File: src/rtl/serial_frame_tx.sv
// Parallel-to-serial framed transmitter: start bit, LSB-first data, optional even
// parity and 1-2 stop bits, one bit per bit_en strobe, idle-high line.
module serial_frame_tx #(
    parameter int unsigned DATA_W    = 8,
    parameter int unsigned PARITY_EN = 1,
    parameter int unsigned STOP_BITS = 1
) (
    input  logic              CLK,
    input  logic              RSTB,
    input  logic              bit_en,
    input  logic [DATA_W-1:0] tx_data,
    input  logic              tx_valid,
    output logic              tx_ready,
    output logic              sdo,
    output logic              busy,
    output logic              frame_done
);

    // One counter serves both the data-bit index and the stop-bit count.
    localparam int unsigned CNT_W = (DATA_W > 2) ? $clog2(DATA_W) : 1;
    localparam logic [CNT_W-1:0] LAST_DATA = CNT_W'(DATA_W - 1);
    localparam logic [CNT_W-1:0] LAST_STOP = CNT_W'(STOP_BITS - 1);

    typedef enum logic [2:0] {
        S_IDLE,
        S_START,
        S_DATA,
        S_PARITY,
        S_STOP
    } state_t;

    state_t              r_state;
    logic [DATA_W-1:0]   r_shreg;
    logic [CNT_W-1:0]    r_cnt;
    logic                r_parity;
    logic                r_sdo;
    logic                r_busy;
    logic                r_frame_done;

    state_t              w_state_nxt;
    logic [DATA_W-1:0]   w_shreg_nxt;
    logic [CNT_W-1:0]    w_cnt_nxt;
    logic                w_parity_nxt;
    logic                w_sdo_nxt;
    logic                w_busy_nxt;
    logic                w_frame_done_nxt;
    logic [DATA_W-1:0]   w_shift;

    assign w_shift = r_shreg >> 1;

    always_comb begin
        // NOTE: every next value is defaulted first so no path through the case infers a latch.
        w_state_nxt      = r_state;
        w_shreg_nxt      = r_shreg;
        w_cnt_nxt        = r_cnt;
        w_parity_nxt     = r_parity;
        w_sdo_nxt        = r_sdo;
        w_busy_nxt       = r_busy;
        w_frame_done_nxt = 1'b0;

        case (r_state)
            S_IDLE: begin
                w_sdo_nxt  = 1'b1;
                w_busy_nxt = 1'b0;
                // Acceptance does not wait for bit_en; parity is fixed from the captured word.
                if (tx_valid) begin
                    w_state_nxt  = S_START;
                    w_shreg_nxt  = tx_data;
                    w_parity_nxt = ^tx_data;
                    w_cnt_nxt    = '0;
                    w_sdo_nxt    = 1'b0;
                    w_busy_nxt   = 1'b1;
                end
            end

            S_START: begin
                if (bit_en) begin
                    w_state_nxt = S_DATA;
                    w_sdo_nxt   = r_shreg[0];
                    w_cnt_nxt   = '0;
                end
            end

            S_DATA: begin
                if (bit_en) begin
                    w_shreg_nxt = w_shift;
                    w_cnt_nxt   = r_cnt + 1'b1;
                    w_sdo_nxt   = w_shift[0];
                    if (r_cnt == LAST_DATA) begin
                        w_cnt_nxt = '0;
                        if (PARITY_EN != 0) begin
                            w_state_nxt = S_PARITY;
                            w_sdo_nxt   = r_parity;
                        end else begin
                            w_state_nxt = S_STOP;
                            w_sdo_nxt   = 1'b1;
                        end
                    end
                end
            end

            S_PARITY: begin
                if (bit_en) begin
                    w_state_nxt = S_STOP;
                    w_sdo_nxt   = 1'b1;
                    w_cnt_nxt   = '0;
                end
            end

            S_STOP: begin
                w_sdo_nxt = 1'b1;
                if (bit_en) begin
                    if (r_cnt == LAST_STOP) begin
                        w_state_nxt      = S_IDLE;
                        w_busy_nxt       = 1'b0;
                        w_frame_done_nxt = 1'b1;
                        w_cnt_nxt        = '0;
                    end else begin
                        w_cnt_nxt = r_cnt + 1'b1;
                    end
                end
            end

            default: begin
                w_state_nxt = S_IDLE;
                w_sdo_nxt   = 1'b1;
                w_busy_nxt  = 1'b0;
            end
        endcase
    end

    always_ff @(posedge CLK or negedge RSTB) begin
        if (!RSTB) begin
            // NOTE: the shift register and counter are reset too, so every flop is a plain async-reset cell.
            r_state      <= S_IDLE;
            r_shreg      <= '0;
            r_cnt        <= '0;
            r_parity     <= 1'b0;
            r_sdo        <= 1'b1;
            r_busy       <= 1'b0;
            r_frame_done <= 1'b0;
        end else begin
            // NOTE: non-blocking so every flop samples the same pre-edge values.
            r_state      <= w_state_nxt;
            r_shreg      <= w_shreg_nxt;
            r_cnt        <= w_cnt_nxt;
            r_parity     <= w_parity_nxt;
            r_sdo        <= w_sdo_nxt;
            r_busy       <= w_busy_nxt;
            r_frame_done <= w_frame_done_nxt;
        end
    end

    assign tx_ready   = (r_state == S_IDLE);
    assign sdo        = r_sdo;
    assign busy       = r_busy;
    assign frame_done = r_frame_done;

endmodule
File: config.mk
export PLATFORM = ihp-sg13g2
export DESIGN_NAME = serial_frame_tx
export DESIGN_NICKNAME = d
export VERILOG_FILES = /design/src/rtl/serial_frame_tx.sv
export SDC_FILE = /design/constraint.sdc
export NUM_CORES = 1
export LEC_CHECK = 0
export ABC_AREA = 1
export BUFFER_PORTS_ARGS = -buffer_cell sg13g2_buf_1
export CAP_MARGIN = 20
export CORE_UTILIZATION = 39
export CTS_CLUSTER_DIAMETER = 30
export CTS_CLUSTER_SIZE = 8
export DETAILED_ROUTE_END_ITERATION = 16
export GPL_TIMING_DRIVEN = 0
export PLACE_DENSITY = 0.66
export SLEW_MARGIN = 20
export SYNTH_ARGS = -nofsm -noshare
export SYNTH_HDL_FRONTEND = slang
export SYNTH_SLANG_ARGS = --single-unit
File: constraint.sdc
create_clock -name CLK -period 0.9 [get_ports CLK]
set_input_delay 0.18 -clock CLK [delete_from_list [all_inputs] [get_ports CLK]]
set_output_delay 0.18 -clock CLK [all_outputs]
set_load 0.01 [all_outputs]
File: ihp-sg13g2_excerpts/config.mk
# Some lines of ihp-sg13g2/config.mk
# The design's config.mk overrides what is set with ?=.
export DONT_USE_CELLS += \
sg13g2_lgcp_1 \
sg13g2_sighold \
sg13g2_slgcp_1 \
sg13g2_dfrbp_2
export IO_PLACER_V ?= Metal2
export IO_PLACER_H ?= Metal3
export MIN_ROUTING_LAYER    ?= Metal2
export MAX_ROUTING_LAYER    ?= Metal5
File: ihp-sg13g2_excerpts/tech.lef
# Some lines of ihp-sg13g2/lef/sg13g2_tech.lef
LAYER Metal2
  TYPE ROUTING ;
  DIRECTION VERTICAL ;
  PITCH 0.48 ;
  WIDTH 0.20 ;
END Metal2
LAYER Metal3
  TYPE ROUTING ;
  DIRECTION HORIZONTAL ;
  PITCH 0.42 ;
  WIDTH 0.20 ;
END Metal3
LAYER Metal4
  TYPE ROUTING ;
  DIRECTION VERTICAL ;
  PITCH 0.48 ;
  WIDTH 0.20 ;
END Metal4
LAYER Metal5
  TYPE ROUTING ;
  DIRECTION HORIZONTAL ;
  PITCH 0.42 ;
  WIDTH 0.20 ;
END Metal5
# Some lines of ihp-sg13g2/lef/sg13g2_stdcell.lef
SITE CoreSite
  CLASS CORE ;
  SIZE 0.48 BY 3.78 ;
END CoreSite
File: ihp-sg13g2_excerpts/setRC.tcl
# Some lines of ihp-sg13g2/setRC.tcl
# Resistance in kohm and capacitance in pF, per um of wire. Final timing uses extracted values instead.
set_layer_rc -layer Metal2 -resistance 2.53519E-03 -capacitance 1.69121E-04
set_layer_rc -layer Metal3 -resistance 1.54329E-03 -capacitance 1.82832E-04
set_layer_rc -layer Metal4 -resistance 6.31424E-04 -capacitance 1.66454E-04
set_layer_rc -layer Metal5 -resistance 6.84051E-04 -capacitance 8.57431E-05
set_wire_rc -signal -resistance 2.07259E-03 -capacitance 1.73072E-04
set_wire_rc -clock -resistance 2.48603E-03 -capacitance 1.44812E-04
File: ihp-sg13g2_excerpts/cells.lib
/* Parts of the Liberty data used for synthesis and timing (excerpt, values as in the source). It
   holds, for a selection of cell families, the type with the most instances after synthesis (run
   1). It also covers part of the worst setup path after synthesis (run 1). Delay tables are given
   for some arcs of that path. Everything else is left out. */
/* ihp-sg13g2/lib/sg13g2_stdcell_typ_1p20V_25C.lib */
library (sg13g2_stdcell_typ_1p20V_25C) {
  delay_model : table_lookup;
  capacitive_load_unit (1,pf);
  leakage_power_unit : "1pW";
  time_unit : "1ns";
  voltage_unit : "1V";
  input_threshold_pct_fall : 50;
  input_threshold_pct_rise : 50;
  nom_temperature : 25;
  nom_voltage : 1.2;
  output_threshold_pct_fall : 50;
  output_threshold_pct_rise : 50;
  slew_lower_threshold_pct_fall : 20;
  slew_lower_threshold_pct_rise : 20;
  slew_upper_threshold_pct_fall : 80;
  slew_upper_threshold_pct_rise : 80;
  operating_conditions (sg13g2_stdcell_typ_1p20V_25C) {
    process : 1;
    temperature : 25;
    voltage : 1.2;
  }
  lu_table_template (TIMING_DELAY_7x7ds1) {
    variable_1 : input_net_transition;
    variable_2 : total_output_net_capacitance;
  }
  cell (sg13g2_buf_8) {
    area : 23.5872;
    pin (X) {
      direction : "output";
      function : "A";
      timing () {
        related_pin : "A";
        timing_sense : positive_unate;
        timing_type : combinational;
        cell_fall (TIMING_DELAY_7x7ds1) {
          index_1 ("0.0186, 0.0966, 0.174, 0.3294, 0.6408, 1.263, 2.5074");
          index_2 ("0.001, 0.1872, 0.312, 0.5184, 0.864, 1.44, 2.4");
          values ( \
            "0.0630408, 0.128584, 0.164302, 0.222447, 0.319423, 0.480942, 0.749679", \
            "0.100198, 0.166951, 0.202729, 0.260967, 0.357986, 0.519298, 0.787991", \
            "0.124937, 0.193854, 0.229647, 0.287936, 0.384826, 0.546217, 0.814808", \
            "0.160674, 0.234479, 0.270332, 0.328381, 0.425315, 0.58644, 0.855168", \
            "0.209615, 0.292884, 0.329405, 0.386781, 0.483137, 0.643491, 0.912004", \
            "0.270826, 0.368124, 0.405768, 0.465241, 0.5607, 0.720198, 0.98756", \
            "0.347584, 0.465706, 0.509064, 0.569767, 0.666411, 0.82741, 1.09411" \
          );
        }
      }
    }
    pin (A) {
      direction : "input";
      capacitance : 0.00856578;
      rise_capacitance : 0.00870885;
      fall_capacitance : 0.00842272;
    }
  }
  cell (sg13g2_dfrbpq_1) {
    area : 48.9888;
    cell_leakage_power : 510.516;
    pin (Q) {
      direction : "output";
      function : "IQ";
      timing () {
        related_pin : "CLK";
        timing_sense : non_unate;
        timing_type : rising_edge;
        cell_fall (TIMING_DELAY_7x7ds1) {
          index_1 ("0.0186, 0.0966, 0.174, 0.3294, 0.6408, 1.263, 2.5074");
          index_2 ("0.001, 0.0234, 0.039, 0.0648, 0.108, 0.18, 0.3");
          values ( \
            "0.154285, 0.209118, 0.243731, 0.300859, 0.396453, 0.555453, 0.820278", \
            "0.191894, 0.246853, 0.281603, 0.338701, 0.434144, 0.593605, 0.857955", \
            "0.217177, 0.272107, 0.306819, 0.363899, 0.459339, 0.618299, 0.883161", \
            "0.253708, 0.308658, 0.343414, 0.400468, 0.495945, 0.654813, 0.919667", \
            "0.304544, 0.359502, 0.394272, 0.451322, 0.546755, 0.705678, 0.97054", \
            "0.373717, 0.428682, 0.463415, 0.520528, 0.615938, 0.774976, 1.03977", \
            "0.460282, 0.51517, 0.549932, 0.607023, 0.702482, 0.861511, 1.12629" \
          );
        }
      }
    }
    pin (CLK) {
      direction : "input";
      capacitance : 0.00276968;
      rise_capacitance : 0.00296935;
      fall_capacitance : 0.00253673;
    }
    pin (D) {
      direction : "input";
      capacitance : 0.00141962;
      rise_capacitance : 0.00140953;
      fall_capacitance : 0.00142972;
    }
    pin (RESET_B) {
      direction : "input";
      capacitance : 0.00508666;
      rise_capacitance : 0.00509659;
      fall_capacitance : 0.00507838;
    }
    ff (IQ,IQN) {
      clear : "RESET_B'";
      clocked_on : "CLK";
      next_state : "D";
    }
  }
  cell (sg13g2_inv_1) {
    area : 5.4432;
    cell_leakage_power : 63.0032;
    pin (Y) {
      direction : "output";
      function : "!(A)";
    }
    pin (A) {
      direction : "input";
      capacitance : 0.00286745;
      rise_capacitance : 0.0029192;
      fall_capacitance : 0.00281571;
    }
  }
  cell (sg13g2_nand2_1) {
    area : 7.2576;
    cell_leakage_power : 81.2456;
    pin (Y) {
      direction : "output";
      function : "!(A*B)";
    }
    pin (A) {
      direction : "input";
      capacitance : 0.00288593;
      rise_capacitance : 0.00292764;
      fall_capacitance : 0.00284422;
    }
    pin (B) {
      direction : "input";
      capacitance : 0.00297812;
      rise_capacitance : 0.00309603;
      fall_capacitance : 0.0028602;
    }
  }
  cell (sg13g2_nor2_1) {
    area : 7.2576;
    cell_leakage_power : 82.9235;
    pin (Y) {
      direction : "output";
      function : "!(A+B)";
    }
    pin (A) {
      direction : "input";
      capacitance : 0.00304068;
      rise_capacitance : 0.00301218;
      fall_capacitance : 0.00306918;
    }
    pin (B) {
      direction : "input";
      capacitance : 0.00291906;
      rise_capacitance : 0.00299277;
      fall_capacitance : 0.00284534;
    }
  }
  cell (sg13g2_o21ai_1) {
    area : 9.072;
    cell_leakage_power : 126.64;
    pin (Y) {
      direction : "output";
      function : "!((A1+A2)*B1)";
      timing () {
        related_pin : "A1";
        timing_sense : negative_unate;
        timing_type : combinational;
        cell_rise (TIMING_DELAY_7x7ds1) {
          index_1 ("0.0186, 0.0966, 0.174, 0.3294, 0.6408, 1.263, 2.5074");
          index_2 ("0.001, 0.0234, 0.039, 0.0648, 0.108, 0.18, 0.3");
          values ( \
            "0.0668415, 0.223627, 0.330984, 0.508018, 0.804765, 1.29807, 2.12143", \
            "0.0953483, 0.256032, 0.363672, 0.540956, 0.837477, 1.33134, 2.15476", \
            "0.113884, 0.283765, 0.391799, 0.569293, 0.86581, 1.36012, 2.18272", \
            "0.14018, 0.334521, 0.447091, 0.626565, 0.923634, 1.41808, 2.24234", \
            "0.177062, 0.419033, 0.545726, 0.737104, 1.04045, 1.5361, 2.35958", \
            "0.230108, 0.545586, 0.69841, 0.92049, 1.25197, 1.76604, 2.59242", \
            "0.311662, 0.729801, 0.929623, 1.20332, 1.59581, 2.17108, 3.04503" \
          );
        }
      }
    }
    pin (A1) {
      direction : "input";
      capacitance : 0.00337155;
      rise_capacitance : 0.00346418;
      fall_capacitance : 0.00327892;
    }
    pin (A2) {
      direction : "input";
      capacitance : 0.0033406;
      rise_capacitance : 0.00352754;
      fall_capacitance : 0.00315366;
    }
    pin (B1) {
      direction : "input";
      capacitance : 0.00320963;
      rise_capacitance : 0.00329962;
      fall_capacitance : 0.00311964;
    }
  }
}
======== The excerpt's cells in the synthesized netlist (run 1) ========
instances and area
  cell type         count  total area (µm²)
  nand2_1           24     174.2
  o21ai_1           23     208.7
  dfrbpq_1          18     881.8
  inv_1             16     87.1
  nor2_1            8      58.1
  buf_8             1      23.6
  other types (13)  44     477.2
  total             134    1910.6

======== Slew, load and delay along the worst setup path after synthesis (run 1) ========
Ideal clock, no wire load.
launch
  path kind ............................... reg-to-reg
  clock arrival at the launching flip-flop .. 0.0000 ns
arcs
  cell type  arc       edge in and out  slew at the input (ns)  fanout  load capacitance (pF)  cell delay (ns)
  dfrbpq_1   CLK to Q  rise to fall     0.0000                  7       0.0260                 0.2060
  nor2_2     B to Y    fall to rise     0.0865                  5       0.0175                 0.1078
  nand2_2    A to Y    rise to fall     0.0974                  2       0.0083                 0.0681
  nor2_2     B to Y    fall to rise     0.0506                  5       0.0174                 0.0936
  a21oi_2    B1 to Y   rise to fall     0.0927                  6       0.0226                 0.0759
  buf_8      A to X    fall to fall     0.0944                  10      0.0315                 0.1101
  o21ai_1    A1 to Y   fall to rise     0.0297                  1       0.0014                 0.0738
at the end point
  arrival ................................. 0.7352 ns
  required time ........................... 0.7729 ns
  slack ................................... 0.0377 ns

==> results of run 1 <==
-- report_power, final --
group | switching (mW) | internal, mW
sequential | 0.148 | 1.60
combinational | 0.973 | 0.879
clock | 0.190 | 0.211
-- placed cells by master (no fill, tap or decap), drive strengths merged --
master and count:
a21o 1, a21oi 6, buf 52, dfrbpq 18, inv 18, nand2 27, nand2b 8, nand3 8
nor2 12, nor2b 2, nor3 2, o21ai 23, xnor2 5, xor2 4
-- cell type report --
class	instances	area [um^2]	area share, %
plain buffers	2	32.7	1.33
clock buffers	5	72.6	2.96
clock inverters	2	10.9	0.444
inverters	16	96.2	3.92
multi-input cells	98	940	38.3
flip-flops and latches	18	887	36.2
repair buffers	45	414	16.9
-- kinds of logic (layout without fill, tap and decap cells) --
kind of cell,count (synthesis),after routing,share of synthesized area (%)
AO/OA/AOI/OAI,30,30,14.7
XOR/XNOR,9,9,6.84
buffers and inverters,18,70,6.27
flip-flops,18,18,46.2
AND/OR/NAND/NOR,59,59,26.0
-- flip-flops by register name (all words and copies together) (netlist names) --
name / cells
busy: 1
frame_done: 1
r_shreg: 8
sdo: 1
r_cnt: 3
r_state: 3
r_parity: 1
-- layer usage --
layer | vias up | GRT usage (%) | wire length, um
Metal1 | 550 | - | -
Metal2 | 483 | 13.1 | 2060
Metal3 | 50 | 7.78 | 1570
Metal4 | 0 | 0.134 | 288
Metal5 | - | 0 | 0
-- how the worst min path moves through the flow --
stage | slack [ps] | from | to | depth (start not counted)
final | 170 | tx_data[7] | r_shreg[7]$_DFFE_PN0P_ | 3
after global routing | 170 | tx_data[7] | r_shreg[7]$_DFFE_PN0P_ | 3
after CTS | 170 | tx_data[7] | r_shreg[7]$_DFFE_PN0P_ | 3
after detailed placement | 270 | r_cnt[2]$_DFFE_PN0P_ | r_cnt[2]$_DFFE_PN0P_ | 2
after global placement | 270 | r_cnt[2]$_DFFE_PN0P_ | r_cnt[2]$_DFFE_PN0P_ | 2
after floorplan | 260 | r_cnt[2]$_DFFE_PN0P_ | r_cnt[2]$_DFFE_PN0P_ | 2
-- timing repair --
action	in CTS	in global routing
hold endpoints to repair	0	0
pin swaps	10	6
setup buffers	19	6
resized for setup	16	14
gates cloned	0	0
endpoints found under the setup margin	17	18
hold buffers	0	0
-- worst max-delay path, delay by kind of cell, from the launching register on --
kind	cells	cell delay (ps)
buffers and inverters	3	260
and+or+nand+nor	3	240
DFF	1	210
AOI/OAI and AO/OA	2	150
==> metrics.md, run 1 <==
| Metric | Value |
|---|---|
| Leakage | 155 nW |
| Share of cells above drive strength 1 | 22.6% |
| Final ANT Viol Nets | 0 |
| Final period util | 109% |
| Vias in the first global route | 1002 |
| Synth cell types | 19 |
| Num CTS Buffers | 5 |
| Avg Inst Size Synth | 14.3 um^2 |
| CTS Sinks | 18 |
| Final wirelength | a little under 4 mm |
| Final min period | 982 ps |
| First-pass GRT wire length | 6.02 mm |
| Final GP Congestion | 0.489 |
| Number of well taps | 0 |
| Final Slew Violations | 0 |
| Final Util | 51.8% |
| Starting Density | 40.3% |
| Reg2reg start | r_state[0]$_DFFE_PN0P_ |
| Crit Path Class | reg2reg |
| Pin count of the biggest net entering global routing | 9 |
| DR pass1 iterations | 4 |
| Main synth FF type | dfrbpq_1 |
| Max-Cap Viols | 0 |
| DIE HEIGHT | between 100 and 150 um |
| Status | finished, violations left |
| Syn Nets | approximately 150 |
| Final setup viols | 17 |
| HPWL after DPL | 2.47 mm |
| Required time worst endpoint | 960 ps |
| CP cell instances | nor2_2 -> buf_1 -> nand2_2 -> nor2_2 -> a21oi_2 -> buf_8 -> buf_16 -> o21ai_1 |
| CP Capture Type | flop |
| Setup Skew | 3.53 ps |
| Hold WS | 174 ps |
| Residual DRC count | 0 |
| Port bufs | 15 |
| Filler Cell Count | 279 |
| Worst setup startpoint | r_state[0]$_DFFE_PN0P_ |
| DR vias | between 1000 and 1500 |
| DR WL/cell | 21.1 um |
| Slowest stage delay, CP | about 210 ps |
| Final hold vios | 0 |
| DP Area | ~2000 um^2 |
| Top-count cell post-synth | nand2_1 |
| Final instance area | 2450 um^2 |
| Post-route setup slack | -81.5 ps |
| Max-fanout violation count | 0 |
| Initial antenna violation count | 0 |
| Cell count after synthesis | 134 |
| R2R Setup Slk | -80 ps |
| Crit-path slowest cell | dfrbpq_2 |
| Vias per cell | 5.82 |
| Largest cells by area after synthesis | dfrbpq_1 (46%), o21ai_1 (11%), nand2_1 (9.1%), inv_1 (4.6%), nand2b_1 (3.8%) |
| FF-to-FF path depth | 8 |
| Yosys reg bits | 18 |
| Area leader, netlist | dfrbpq_1 |
| Crit-path max FO | 8 |
| Area growth from synthesis to layout | 28.4% |
| TNS Setup | -911 ps |
| I/O pin count | 16 |
| Relative slew slack | approximately 91% |
| Clk buf depth | 2 |
| Critical path endpoint | r_shreg[4]$_DFFE_PN0P_ |
| Register area share after synthesis | 46.2% |
| Layout Nets | between 150 and 200 |
| Worst-Margin Slew | 234 ps |
| Non-filler cells, final | 186 |
| FP Rows | 18 |
| Share of the synthesized area in the top cell type | a little under half |
| Placement Setup Slack | -289 ps |
| Worst-skew pair later-pin latency | 190 ps |
| Dpl cells | 154 |
| FMAX | a little over 1 GHz |
| Failing checks | setup timing |
| H-tree Lvls | 2 |
| Die ar. | 11000 um^2 |
| N_diodes | 0 |
| Post-Syn Area | 1910 um^2 |
| Clk slew on worst S/H paths | 40 ps |
| RSZ-0062 raised after global routing | yes |
| TritonCTS clock tree | done |
| CP most frequent cell | nor2_2 |
| Post-synth top cells | nand2_1 (24), o21ai_1 (23), dfrbpq_1 (18) |
| Pwr dens | 1630 nW/um^2 |
| Data arrival, critical path | 1040 ps |
| Detailed Route Iter0 Violations | 63 |
| Root buf cell | buf_4 |
| Hold Crit Class | in2reg |
| Grt ovf | 0 |
| Die width | 105 um |
| Tot GR Track Use | 5.09% |
| Warnings from Yosys | 1 |
| Critical path launch point type | flop |
| Post-layout power | about 4.0 mW |
| Core footprint | 4740 um^2 |
| Max VDD drop | 9.30 mV |
| End of the worst register-to-register path | r_shreg[4]$_DFFE_PN0P_ |
(Power assumes the default switching activity.)
==> run 2: changes to the inputs <==
--- a/config.mk
+++ b/config.mk
@@ -8,6 +8,7 @@
 export ABC_AREA = 1
 export BUFFER_PORTS_ARGS = -buffer_cell sg13g2_buf_1
 export CAP_MARGIN = 20
+export CORE_MARGIN = 30
 export CORE_UTILIZATION = 39
 export CTS_CLUSTER_DIAMETER = 30
 export CTS_CLUSTER_SIZE = 8
==> run 2 against run 1 <==
Against the previous run: the run still ends with setup timing unresolved; clock skew fell by 1.3 ps; register-to-register slack better by 20 ps; fmax rose by 1.7%; utilization fell by 0.84 points; sequential power hardly changed; critical path type unchanged; largest power group is now registers; highest routed layer unchanged.
==> metrics.md, run 2 (synthesis gave the netlist of run 1 again) <==
| Metric | Value |
|---|---|
| Number of well taps | 0 (unchanged) |
| Hold Crit Class | in2reg |
| Metal4 wire length | 195 um (-32%) |
| FMAX | 1.04 GHz (+1.7%) |
| Pwr dens | 1620 nW/um^2 (-0.46%) |
| Core footprint | 4740 um^2 (unchanged) |
| Combined area of the multi-input logic cells | 943 um^2 (+0.39%) |
| Share of cells above drive strength 1 | 21.0% (-1.6 points) |
| Post-route setup slack | -65.3 ps (+16.2 ps) |
| Largest register FFs | 8 (unchanged) |
| Final setup viols | 14 (-3) |
| Tot GR Track Use | 3.13% (-2.0 points) |
| RSZ-0062 raised after global routing | yes |
| Sequential cell area | 887 um^2 (unchanged) |
| Die width | 130 um (+24%) |
| Worst-Margin Slew | 252 ps (+18.3 ps) |
| Final min period | 965 ps (-16.2 ps) |
| WHS Path Cells | 3 (unchanged) |
| Metal3 wire len | 1.65 mm (+4.9%) |
| Clk slew on worst S/H paths | 40 ps (about the same) |
| Placement Setup Slack | -321 ps (-31.8 ps) |
| Filler Cell Count | 285 (+2.2%) |
| Setup Skew | 2.23 ps (-1.30 ps) |
| Data arrival, critical path | 1020 ps (-20 ps) |
| DIE HEIGHT | 130 um (+24%) |
| Area growth from synthesis to layout | 26.3% |
| Non-filler cells, final | 181 (-2.7%) |
| Vias in the first global route | 978 (-2.4%) |
| CP Capture Type | flop |
| Final GP Congestion | 0.506 (+3.3%) |
| Leakage | 157 nW (+1.2%) |
| Required time worst endpoint | 960 ps (about the same) |
| Detailed Route Iter0 Violations | 75 (+19%) |
| Final hold vios | 0 (unchanged) |
| Status | finished, violations left |
| Die ar. | 16900 um^2 (+53%) |
| I/O pin count | 16 (unchanged) |
| DR vias | 1033 (-4.6%) |
| Initial antenna violation count | 0 (unchanged) |
| Grt ovf | 0 (unchanged) |
| Starting Density | 40.3% (unchanged) |
| Worst-skew pair later-pin latency | 190 ps (about the same) |
| Largest reg by FF count | r_shreg |
| Pin count of the biggest net entering global routing | 9 (unchanged) |
| Crit-path max FO | 6 (-2) |
| Commonest cells after routing, fill and taps aside | buf_1 (31), o21ai_1 (23), nand2_1 (19), inv_1 (17), dfrbpq_1 (15) |
| Root buf cell | buf_4 |
| Crit Path Class | reg2reg |
| Biggest regs | r_shreg x8, r_cnt x3, r_state x3 |
| Max-Cap Viols | 0 (unchanged) |
| FP Rows | 18 (unchanged) |
| CTS Sinks | 18 (unchanged) |
| Clk buf depth | 2 (unchanged) |
| Final wirelength | 3.98 mm (+1.5%) |
| Vias per cell | 5.71 (-2.0%) |
| Hold WS | 180 ps (+6.25 ps) |
| Final period util | 107% (-1.8 points) |
| Failing checks | setup timing |
| H-tree Lvls | 2 (unchanged) |
| Num CTS Buffers | 5 (unchanged) |
| Relative slew slack | 89.9% (-0.73 points) |
| Dpl cells | 154 (unchanged) |
| Max VDD drop | 15.1 mV (+62%) |
| DR WL/cell | 22.0 um (+4.3%) |
| TritonCTS clock tree | done |
| Most common cell after layout, fill and taps aside | buf_1 |
| Port bufs | 15 (unchanged) |
| FF-to-FF path depth | 7 (-1) |
| Max-fanout violation count | 0 (unchanged) |
| Wire length on Metal2 | 2.13 mm (+3.6%) |
| N_diodes | 0 (unchanged) |
| Residual DRC count | 0 (unchanged) |
| Final Slew Violations | 0 (unchanged) |
| Layout Nets | 193 (-2.5%) |
| First-pass GRT wire length | 5.87 mm (-2.5%) |
| DR pass1 iterations | 4 (unchanged) |
| Final ANT Viol Nets | 0 (unchanged) |
| HPWL after DPL | 2.65 mm (+7.2%) |
| Critical path launch point type | flop |
-- run 2: critical path: stages (launching register included) --
cell and delay (ps):
dfrbpq_2 220, nor2_2 110, nor2_1 80, nand2_2 50
nand2_2 70, nor2_2 110, nand3_1 130, o21ai_1 70
-- run 2: cell type report --
class	count	area share [%]
plain buffers	2	1.35
flip-flops and latches	18	36.8
repair buffers	40	15.6
multi-input cells	98	39.1
clock buffers	5	3.01
clock inverters	2	0.451
inverters	16	3.68
-- run 2: worst paths after layout --
path	from	to	slack (ps)
setup reg to reg	r_state[1]$_DFFE_PN0P_	r_state[0]$_DFFE_PN0P_	-70
hold / removal	tx_data[7]	r_shreg[7]$_DFFE_PN0P_	180
min in group asynchronous	RSTB	r_shreg[3]$_DFFE_PN0P_	270
max in group asynchronous	RSTB	r_cnt[1]$_DFFE_PN0P_	310
hold reg to reg	r_cnt[2]$_DFFE_PN0P_	r_cnt[2]$_DFFE_PN0P_	290
setup / recovery	r_state[1]$_DFFE_PN0P_	r_state[0]$_DFFE_PN0P_	-70
-- run 2: per-layer routing --
metal	part of all wire [%]	global-route usage, %	vias up
Metal1	-	-	540
Metal3	41	5.03	37
Metal2	54	7.78	456
Metal5	0	0	-
Metal4	4.9	0	0
-- run 2: metrics by stage --
stage          instance area (um^2)  TNS [ps]  util (%)  power (mW)
6_report                       2410      -267      51.0        3.92
5_1_grt                        2410     -1220      51.0        4.17
4_1_cts                        2320     -43.3      48.9        3.70
3_5_place_dp                   2060     -2410      43.4        2.99
3_3_place_gp                   2020     -1040      42.6        2.93
2_1_floorplan                  1910         0         -        2.66
-- run 2: report_power, final --
part | total (mW) | internal (mW) | switching (mW)
Combinational | 1.76 | 0.843 | 0.921
Sequential | 1.76 | 1.60 | 0.159
Clock | 0.395 | 0.210 | 0.184
-- run 2: repair_timing --
item	CTS	global route
hold buffers	0	0
endpoints found under the setup margin	17	18
setup buffers	16	5
gates resized for setup	15	13
hold endpoints to repair	0	0
pin swaps	11	10
==> run 3: changes to the inputs <==
--- a/config.mk
+++ b/config.mk
@@ -14,8 +14,7 @@
 export CTS_CLUSTER_SIZE = 8
 export DETAILED_ROUTE_END_ITERATION = 16
 export GPL_TIMING_DRIVEN = 0
-export PLACE_DENSITY = 0.66
-export SLEW_MARGIN = 20
+export PLACE_DENSITY_LB_ADDON = 0.08
 export SYNTH_ARGS = -nofsm -noshare
 export SYNTH_HDL_FRONTEND = slang
 export SYNTH_SLANG_ARGS = --single-unit
==> run 3 against run 2 <==
Against the previous run: the run still ends with setup timing unresolved; final cell count fell by 1.7%; utilization shrank 0.23 points; clock power increased by 2%; non-clock buffer count shrank 3; worst setup slack better by 41 ps; register-to-register slack better by 40 ps; global-route usage is essentially flat; sequential share of layout area increased by 0.17 points; die area is the same; combinational power is essentially flat; largest cell class unchanged.
==> metrics.md, run 3 (synthesis gave the netlist of run 1 again) <==
| Metric | Value |
|---|---|
| Largest register FFs | 8 (unchanged) |
| Placement Setup Slack | -339 ps (-18.1 ps) |
| Max-Cap Viols | 0 (unchanged) |
| Starting Density | 40.3% (unchanged) |
| Num CTS Buffers | 5 (unchanged) |
| RSZ-0062 raised after global routing | yes |
| Crit-path slowest cell | dfrbpq_2 |
| Detailed Route Iter0 Violations | 75 (unchanged) |
| Share of cells above drive strength 1 | 25.3% (+4.3 points) |
| Final hold vios | 0 (unchanged) |
| Hold WS | 178 ps (-2.39 ps) |
| Data arrival, critical path | 980 ps (-40 ps) |
| CP Capture Type | flop |
| DIE HEIGHT | 130 um (unchanged) |
| Die ar. | 16900 um^2 (unchanged) |
| FMAX | 1.08 GHz (+4.5%) |
| Status | finished, violations left |
| Filler Cell Count | 289 (+1.4%) |
| Relative slew slack | 90.8% (+0.88 points) |
| HPWL after DPL | 2.77 mm (+4.5%) |
| Core footprint | 4740 um^2 (unchanged) |
| CP cell instances | nor2_2 -> nor2_2 -> nand2_2 -> nand2_2 -> nor2_2 -> nand3_1 -> o21ai_1 |
| Largest reg by FF count | r_shreg |
| Root buf cell | buf_4 |
| GR peak layer | Metal2 |
| CTS Sinks | 18 (unchanged) |
| Critical path launch point type | flop |
| GR Util Metal4 | 0% (unchanged) |
| Setup Skew | 4.81 ps (+2.58 ps) |
| Routing usage on Metal3 | 4.66% (-0.37 points) |
| Final Util | 50.7% (-0.23 points) |
| Post-route setup slack | -24.1 ps (+41.3 ps) |
| Final wirelength | 3.78 mm (-4.9%) |
| Commonest cells after routing, fill and taps aside | buf_1 (24), o21ai_1 (23), nand2_1 (18), inv_1 (17), dfrbpq_1 (15) |
| CP most frequent cell | nor2_2 |
| Hold Crit Class | in2reg |
| Area growth from synthesis to layout | 25.7% |
| Crit Path Class | reg2reg |
| Final setup viols | 11 (-3) |
| Number of well taps | 0 (unchanged) |
| TNS Setup | -126 ps (+141 ps) |
| Failing checks | setup timing |
| Pin count of the biggest net entering global routing | 9 (unchanged) |
| DR vias | 960 (-7.1%) |
| Vias in the first global route | 943 (-3.6%) |
| Tot GR Track Use | 3.14% (+0.012 points) |
| FP Rows | 18 (unchanged) |
| Global Route Metal2 Usage | 8.31% (+0.53 points) |
| Initial antenna violation count | 0 (unchanged) |
| Final ANT Viol Nets | 0 (unchanged) |
| Clk buf depth | 2 (unchanged) |
| Final GP Congestion | 0.491 (-2.9%) |
| Post-layout power | 3.88 mW (-1.0%) |
| Pwr dens | 1610 nW/um^2 (-0.60%) |
| Required time worst endpoint | 960 ps (about the same) |
| Max-fanout violation count | 0 (unchanged) |
| CP top delay family | simple AND/OR/NAND/NOR gates |
| DR WL/cell | 21.2 um (-3.3%) |
| Grt ovf | 0 (unchanged) |
| TritonCTS clock tree | done |
| Max VDD drop | 6.70 mV (-56%) |
| Crit-path max FO | 6 (unchanged) |
| Vias per cell | 5.39 (-5.5%) |
| Most common cell after layout, fill and taps aside | buf_1 |
| Layout Nets | 190 (-1.6%) |
| Final Slew Violations | 0 (unchanged) |
| N_diodes | 0 (unchanged) |
| Leakage | 158 nW (+0.22%) |
| Slowest stage delay, CP | 210 ps (about the same) |
| Residual DRC count | 0 (unchanged) |
| Crit path buf inv count | 0 (unchanged) |
| First-pass GRT wire length | 5.87 mm (unchanged) |
| DR pass1 iterations | 4 (unchanged) |
| Final period util | 103% (-4.6 points) |
| Port bufs | 15 (unchanged) |
| Biggest regs | r_shreg x8, r_cnt x3, r_state x3 |
| Final min period | 924 ps (-41.3 ps) |
| Worst-Margin Slew | 230 ps (-22.2 ps) |
| I/O pin count | 16 (unchanged) |
| Worst-skew pair later-pin latency | 190 ps (about the same) |
| H-tree Lvls | 2 (unchanged) |
| Clk slew on worst S/H paths | 40 ps (about the same) |
| Die width | 130 um (unchanged) |
-- run 3: power breakdown --
group	total [mW]	internal (mW)	switching [mW]
Clock	0.401	0.211	0.190
Combinational	1.73	0.825	0.903
Sequential	1.75	1.60	0.148
Total	3.88	2.64	1.24
-- run 3: worst paths after layout --
kind / slack (ps) / to / startpoint / cells after the start
hold reg to reg: 280 / r_cnt[2]$_DFFE_PN0P_ / r_cnt[2]$_DFFE_PN0P_ / 2
max in group asynchronous: 150 / r_shreg[5]$_DFFE_PN0P_ / RSTB / 3
setup reg to reg: -20 / r_cnt[0]$_DFFE_PN0P_ / r_state[0]$_DFFE_PN0P_ / 7
hold / removal: 180 / r_shreg[7]$_DFFE_PN0P_ / tx_data[7] / 3
setup / recovery: -20 / r_cnt[0]$_DFFE_PN0P_ / r_state[0]$_DFFE_PN0P_ / 7
min in group asynchronous: 260 / sdo$_DFFE_PN1P_ / RSTB / 1
-- run 3: metal layers --
layer	wire (um)	part of all wire, %
Metal4	41	1.1
Metal3	1560	41
Metal2	2180	58
Metal5	0	0
-- run 3: final cells by class --
class | instances | area, um^2 | share of cell area [%]
multi-input combinational | 98 | 956 | 39.8
sequential | 18 | 887 | 36.9
timing repair buffer | 37 | 354 | 14.7
inverter | 16 | 88.9 | 3.70
clock buffer | 5 | 72.6 | 3.02
buffer | 2 | 32.7 | 1.36
clock inverter | 2 | 10.9 | 0.453
-- run 3: metrics by stage --
| stage | instances | instance area, um^2 |
|---|---|---|
| 3_3_place_gp | 149 | 2020 |
| 4_1_cts | 174 | 2290 |
| 3_5_place_dp | 153 | 2050 |
| 5_1_grt | 178 | 2400 |
| 2_1_floorplan | 134 | 1910 |
| 6_report | 178 | 2400 |
-- run 3: worst register-to-register path, stage delays in order, from the launching register on --
cell and delay (ps):
dfrbpq_2 210, nor2_2 120, nor2_2 70, nand2_2 50, nand2_2 70, nor2_2 130
nand3_1 90, o21ai_1 50
-- run 3: what timing repair did --
| action | CTS | global route |
|---|---|---|
| setup endpoints to repair | 17 | 26 |
| pin swaps | 10 | 10 |
| hold buffers | 0 | 0 |
| setup buffers | 14 | 4 |
| gates resized for setup | 14 | 18 |
